`config.mk`:
```
export PLATFORM = ihp-sg13g2
export DESIGN_NAME = fetch_unit
export DESIGN_NICKNAME = d
export VERILOG_FILES = /design/src/rtl/fetch_unit.sv
export SDC_FILE = /design/constraint.sdc
export NUM_CORES = 1
export LEC_CHECK = 0
export ABC_AREA = 0
export ABC_CLOCK_PERIOD_IN_PS = 1300
export BUFFER_PORTS_ARGS = -buffer_cell sg13g2_buf_2
export CAP_MARGIN = 20
export CORE_ASPECT_RATIO = 1.1
export CORE_MARGIN = 25
export CORE_UTILIZATION = 55
export DETAILED_ROUTE_END_ITERATION = 10
export HOLD_SLACK_MARGIN = 0.05
export PLACE_DENSITY = 0.83
export SLEW_MARGIN = 30
export SYNTH_ARGS = -nofsm -noshare
export SYNTH_HDL_FRONTEND = slang
export SYNTH_SLANG_ARGS = --single-unit
```
`constraint.sdc`:
```
create_clock -name clk -period 1.3 [get_ports clk]
set_input_delay 0.065 -clock clk [delete_from_list [all_inputs] [get_ports clk]]
set_output_delay 0.065 -clock clk [all_outputs]
set_load 0.02 [all_outputs]
```
`src/rtl/fetch_unit.sv`:
```
`default_nettype none
// ============================================================================
// Module      : fetch_unit
// Description : Instruction fetch stage. Holds the PC, issues one request at
//               a time to instruction memory, and buffers a single returned
//               instruction (with its PC and opcode) for decode. A redirect
//               from execute replaces the PC and squashes any in-flight fetch.
//
// Ports:
//   clk          system clock, all state updates on the rising edge
//   rst          synchronous reset, active-high
//   imem_req     fetch request valid
//   imem_addr    word-aligned fetch address
//   imem_ready   memory accepts the request this cycle
//   imem_rvalid  read data valid (in order, >= 1 cycle after acceptance)
//   imem_rdata   instruction word from memory
//   redirect     taken branch/jump pulse
//   redirect_pc  target PC of the redirect (low two bits ignored)
//   stall        decode cannot consume this cycle
//   inst_valid   inst / inst_pc / opcode valid for decode
//   inst         buffered instruction word
//   inst_pc      address of the buffered instruction
//   opcode       inst[6:0]
//
// Revision    : 1.0 - initial release
// ============================================================================
module fetch_unit #(
    parameter int              XLEN     = 32,
    parameter logic [XLEN-1:0] RESET_PC = 32'h0000_0000
) (
    input  logic            clk,
    input  logic            rst,
    output logic            imem_req,
    output logic [XLEN-1:0] imem_addr,
    input  logic            imem_ready,
    input  logic            imem_rvalid,
    input  logic [XLEN-1:0] imem_rdata,
    input  logic            redirect,
    input  logic [XLEN-1:0] redirect_pc,
    input  logic            stall,
    output logic            inst_valid,
    output logic [XLEN-1:0] inst,
    output logic [XLEN-1:0] inst_pc,
    output logic [6:0]      opcode
);

    localparam logic [1:0] c_st_req  = 2'd0;  // request presented
    localparam logic [1:0] c_st_wait = 2'd1;  // request accepted, response pending
    localparam logic [1:0] c_st_full = 2'd2;  // output buffer occupied

    logic [1:0]      r_state;
    logic [XLEN-1:0] r_pc;        // always word aligned
    logic [XLEN-1:0] r_req_pc;    // address of the outstanding request
    logic            r_kill;      // outstanding response must be dropped
    logic            r_inst_valid;
    logic [XLEN-1:0] r_inst;
    logic [XLEN-1:0] r_inst_pc;

    logic [XLEN-1:0] w_redirect_pc;
    logic            w_unused;

    // The low two bits of a redirect target carry no information.
    assign w_redirect_pc = {redirect_pc[XLEN-1:2], 2'b00};
    assign w_unused      = ^redirect_pc[1:0];

    // r_pc is kept aligned at every write, so it can drive the address directly.
    assign imem_addr  = r_pc;
    // Gating with redirect guarantees no request is accepted in a redirect cycle.
    assign imem_req   = (r_state == c_st_req) & ~redirect & ~rst;

    assign inst_valid = r_inst_valid;
    assign inst       = r_inst;
    assign inst_pc    = r_inst_pc;
    assign opcode     = r_inst[6:0];

    always_ff @(posedge clk) begin
        if (rst) begin
            r_state      <= c_st_req;
            r_pc         <= {RESET_PC[XLEN-1:2], 2'b00};
            r_req_pc     <= '0;
            r_kill       <= 1'b0;
            r_inst_valid <= 1'b0;
            r_inst       <= '0;
            r_inst_pc    <= '0;
        end else if (redirect) begin
            r_pc         <= w_redirect_pc;
            r_inst_valid <= 1'b0;
            if (r_state == c_st_wait && !imem_rvalid) begin
                // Response still owed by memory: remember to discard it.
                r_kill  <= 1'b1;
                r_state <= c_st_wait;
            end else begin
                // Either nothing outstanding, or the response arrives now and
                // is simply not captured.
                r_kill  <= 1'b0;
                r_state <= c_st_req;
            end
        end else begin
            case (r_state)
                c_st_req: begin
                    if (imem_ready) begin
                        r_req_pc <= r_pc;
                        r_state  <= c_st_wait;
                    end
                end
                c_st_wait: begin
                    if (imem_rvalid) begin
                        if (r_kill) begin
                            r_kill  <= 1'b0;
                            r_state <= c_st_req;
                        end else begin
                            r_inst       <= imem_rdata;
                            r_inst_pc    <= r_req_pc;
                            r_inst_valid <= 1'b1;
                            r_pc         <= r_req_pc + XLEN'(4);
                            r_state      <= c_st_full;
                        end
                    end
                end
                c_st_full: begin
                    if (r_inst_valid && !stall) begin
                        r_inst_valid <= 1'b0;
                        r_state      <= c_st_req;
                    end
                end
                default: begin
                    r_state <= c_st_req;
                end
            endcase
        end
    end

endmodule
`default_nettype wire

```
==> impl_summary.md <==
Min path
The worst hold path belongs to the class primary input to flop. The number of cells on the worst hold path is 3.

Drt
The wire length per cell after detailed routing is 26.8 um. The total DRC errors in the routed layout is 0. Detailed routing inserted a total of 6866 vias.

Once detail routing completed, the nets flagged for antenna violations numbered 0. The routed design uses 1590 um of Metal4 wire. The post-route Metal2 wirelength is ~17000 um. After detailed routing, the number of vias per cell comes to roughly 5.6.

The detailed-route wire length is 32600 um. The Metal3 wire length is 14300 um. The detailed router's first-iteration violation count is 422. The first TritonRoute pass finished after 5 iterations.

STA
The max-fanout violation count is 1. The tightest hold path in the finished design has a slack of 0.0947 ns. The worst relative slew slack is 86.7%. The period utilization is 97.0%. The setup-violating endpoint count in the final report is 0. The final setup skew is between 0.008 and 0.009 ns. The final period demand of the worst path is 1.26 ns. The number of endpoints with negative hold slack in the final report is 0.

The worst-margin pin slew is 0.333 ns. The maximum frequency from static timing analysis is 0.793 GHz. The final number of max-transition violations is 0. The final critical-path setup slack is 0.0384 ns.

Yosys
Ranked by total cell area, the synthesized netlist is headed by sg13g2_dfrbpq_1, sg13g2_nand2_1, sg13g2_a21oi_1, sg13g2_buf_1, sg13g2_a22oi_1. In the synthesized netlist, the cells that appear most often are sg13g2_nand2_1, sg13g2_dfrbpq_1, sg13g2_a21oi_1, sg13g2_buf_1, sg13g2_buf_2. The most used flip-flop cell after synthesis is sg13g2_dfrbpq_1.

Summing every instance area after synthesis gives between 10000 and 15000 um^2. The biggest area consumer among synthesized cells is sg13g2_dfrbpq_1. Among all cell types in the netlist, the one instantiated most often is sg13g2_nand2_1. For this run, the number of Yosys warnings is 1.

Counting distinct cell types in the post-synthesis netlist gives 35. Each instance of the synthesized netlist takes up on average 16.2 um^2. Summing the sequential cell areas from Yosys gives approximately 53% of the chip area. The synthesized design devotes to its leading area cell type 53.1% of total area. The instance count of the mapped netlist is 750. The register bit count reported by yosys is 132.

GRT
The initial antenna violation count came to 0. The via count of the first global-routing pass was 6867. Global routing used 10.9% of the available tracks. The aggregate global routing overflow is 0.

The largest net degree at the start of global routing is 17. The first global-routing pass estimated 48700 um of wire.

Placed design
The post-placement cell count is between 1000 and 1500. The post-placement worst setup slack is just under 0.03 ns. Summing all placed instances gives a cell area of 14700 um^2. Routability-driven placement finished with a final weighted congestion of a little under 0.6.

The HPWL after detailed placement is 22600 um. The port buffer count is approximately 170.

Pwr
The logic gate share of total power is under 10%. The worst-case IR drop observed on VDD is 15.9 mV. The design draws 11.5 mW. Power spread over the standard cell area amounts to about 660 nW/um^2. The internal portion of the total power is around 9.6 mW.

In this run the static leakage power is 392 nW. Summed over all nets, the switching power comes to 1.93 mW. The share of total power dissipated in the clock network is 45.0%.

Of the total power, the share spent switching nets is 16.7%. The sequential share of power is 49.2%.

Floorplan
The floorplan die height is slightly above 200 um. The area of the die is a little under 40000 um^2. The design received a total of 0 well taps at floorplan.

In this run the core area contains 40 standard-cell rows. 175 I/O pins were placed. The effective utilization at floorplan is 57.0%. The standard cell core area is 21300 um^2. The overall die width is roughly 190 um.

Clock tree
Counting every sink on the clock net gives 132. The clock network latency to the later pin of the worst-skew pair is between 0.3 and 0.4 ns. The clock transition at the register clock pins on the worst setup and hold paths after CTS is 0.02 ns.

The CTS tree is built. The number of levels the H-tree was split into is 5. Buffers inserted during clock tree synthesis total 49. In this run the deepest clock path goes through 3 buffers. CTS placed an instance of sg13g2_buf_8 at the clock tree root.

Cells and area
The final standard cell area without fillers is 17500 um^2. The final standard cell count with taps included and fillers excluded is 1217. The share of final-layout standard cells stronger than drive strength 1 is 21.4%.

The repair_antennas step left the layout with diodes totalling 0. The net count reported at finish is 1285. The area growth from synthesis to layout is 43.9%. The layout has around 760 filler cells.

Critical path
The data required time at the worst endpoint is 1.53 ns. In this run the worst path has a maximum fanout of 7. Data arrives at the worst endpoint at between 1 and 1.5 ns. The startpoint type of the worst setup path is a flop. The worst setup path is of the flop to flop kind.

STA classifies the critical path endpoint as a flop. The number of cell instances on the worst register-to-register path is 7.

Run status
The run finished, with violations left. The checks that failed: max-fanout violations.

Run
Across the run, the number of max-cap violations was 0.
repair_timing:
action | CTS | global route
hold endpoints to repair | 71 | 0
hold buffers | 71 | 0
gates resized for setup | 0 | 18
endpoints found under the setup margin | 0 | 62
setup buffers | 0 | 4
critical path, stage by stage, from the launching register on:
cell	delay, ns
sg13g2_dfrbpq_1	0.17
sg13g2_nand3b_1	0.16
sg13g2_buf_2	0.13
sg13g2_or2_2	0.18
sg13g2_buf_2	0.14
sg13g2_buf_1	0.13
sg13g2_o21ai_1	0.14
sg13g2_o21ai_1	0.08
cell families (layout without fill, tap and decap cells):
family,after synthesis,count (layout),synth area share [%]
and+or+nand+nor,342,342,23.4
AOI/OAI and AO/OA,156,156,12.0
DFF,132,132,53.1
buffers and inverters,89,425,7.51
xor gates and xnor gates,19,19,2.27
muxes,11,11,1.64
other,1,132,0.0596
cells in the final DEF (no fill, tap or decap), types with 10 or more instances in the layout:
master and instances:
sg13g2_nand2_1 220, sg13g2_buf_2 193, sg13g2_dfrbpq_1 132, sg13g2_tiehi 132, sg13g2_a21oi_1 114, sg13g2_buf_1 94, sg13g2_dlygate4sd3_1 71, sg13g2_buf_8 36
sg13g2_nor2b_1 20, sg13g2_a22oi_1 20, sg13g2_o21ai_1 20, sg13g2_nand3_1 19, sg13g2_buf_16 16, sg13g2_nand4_1 14, sg13g2_inv_1 12, sg13g2_mux2_1 11
sg13g2_xnor2_1 11, sg13g2_or2_1 10
state kept, by name, indices dropped and copies added (netlist names):
name / flops
r_state: 2
r_kill: 1
inst_valid: 1
r_req_pc: 32
imem_addr: 32
inst: 32
inst_pc: 32
per-layer routing:
layer	up-vias	part of all wire, %	global-route usage [%]
Metal2	3211	51	27.7
Metal4	2	4.9	0.384
Metal5	-	0.13	0
Metal1	3412	-	-
Metal3	241	44	16.7
final cells by class:
type                            instances  area [um^2]  share of cell area [%]
Clock buffer                           49         1500                    8.59
Sequential cell                       132         6470                    36.9
Inverter                                9         50.8                   0.290
Clock inverter                          4         21.8                   0.124
Timing Repair Buffer                  363         3690                    21.1
Multi-Input combinational cell        528         4820                    27.5
Tie cell                              132          958                    5.47
path summary, 6_finish.rpt:
check                            startpoint           end  slack [ns]
worst min-delay path               redirect        r_kill        0.09
worst max register to register   r_state[1]  imem_addr[9]        0.04
worst max-delay path             r_state[1]  imem_addr[9]        0.04
worst min register to register  inst_pc[22]   inst_pc[22]        0.29
metrics by stage:
step,utilization (%),setup TNS [ns]
final,82.1,0
after global routing,82.1,-0.0921
after CTS,81.7,0
after detailed placement,69.1,0
after global placement,69.1,0
after floorplan,-,0
power by group through the flow:
| stage | combinational (mW) | sequential, mW | clock [mW] |
|---|---|---|---|
| 2_1_floorplan | 0.263 | 5.72 | 0 |
| 3_3_place_gp | 0.487 | 5.70 | 0 |
| 4_1_cts | 0.637 | 5.66 | 5.18 |
| 5_1_grt | 0.722 | 5.66 | 5.40 |
| 6_report | 0.665 | 5.66 | 5.18 |
| 3_5_place_dp | 0.497 | 5.70 | 0 |
Note: power is estimated with default switching activity, not from simulation.
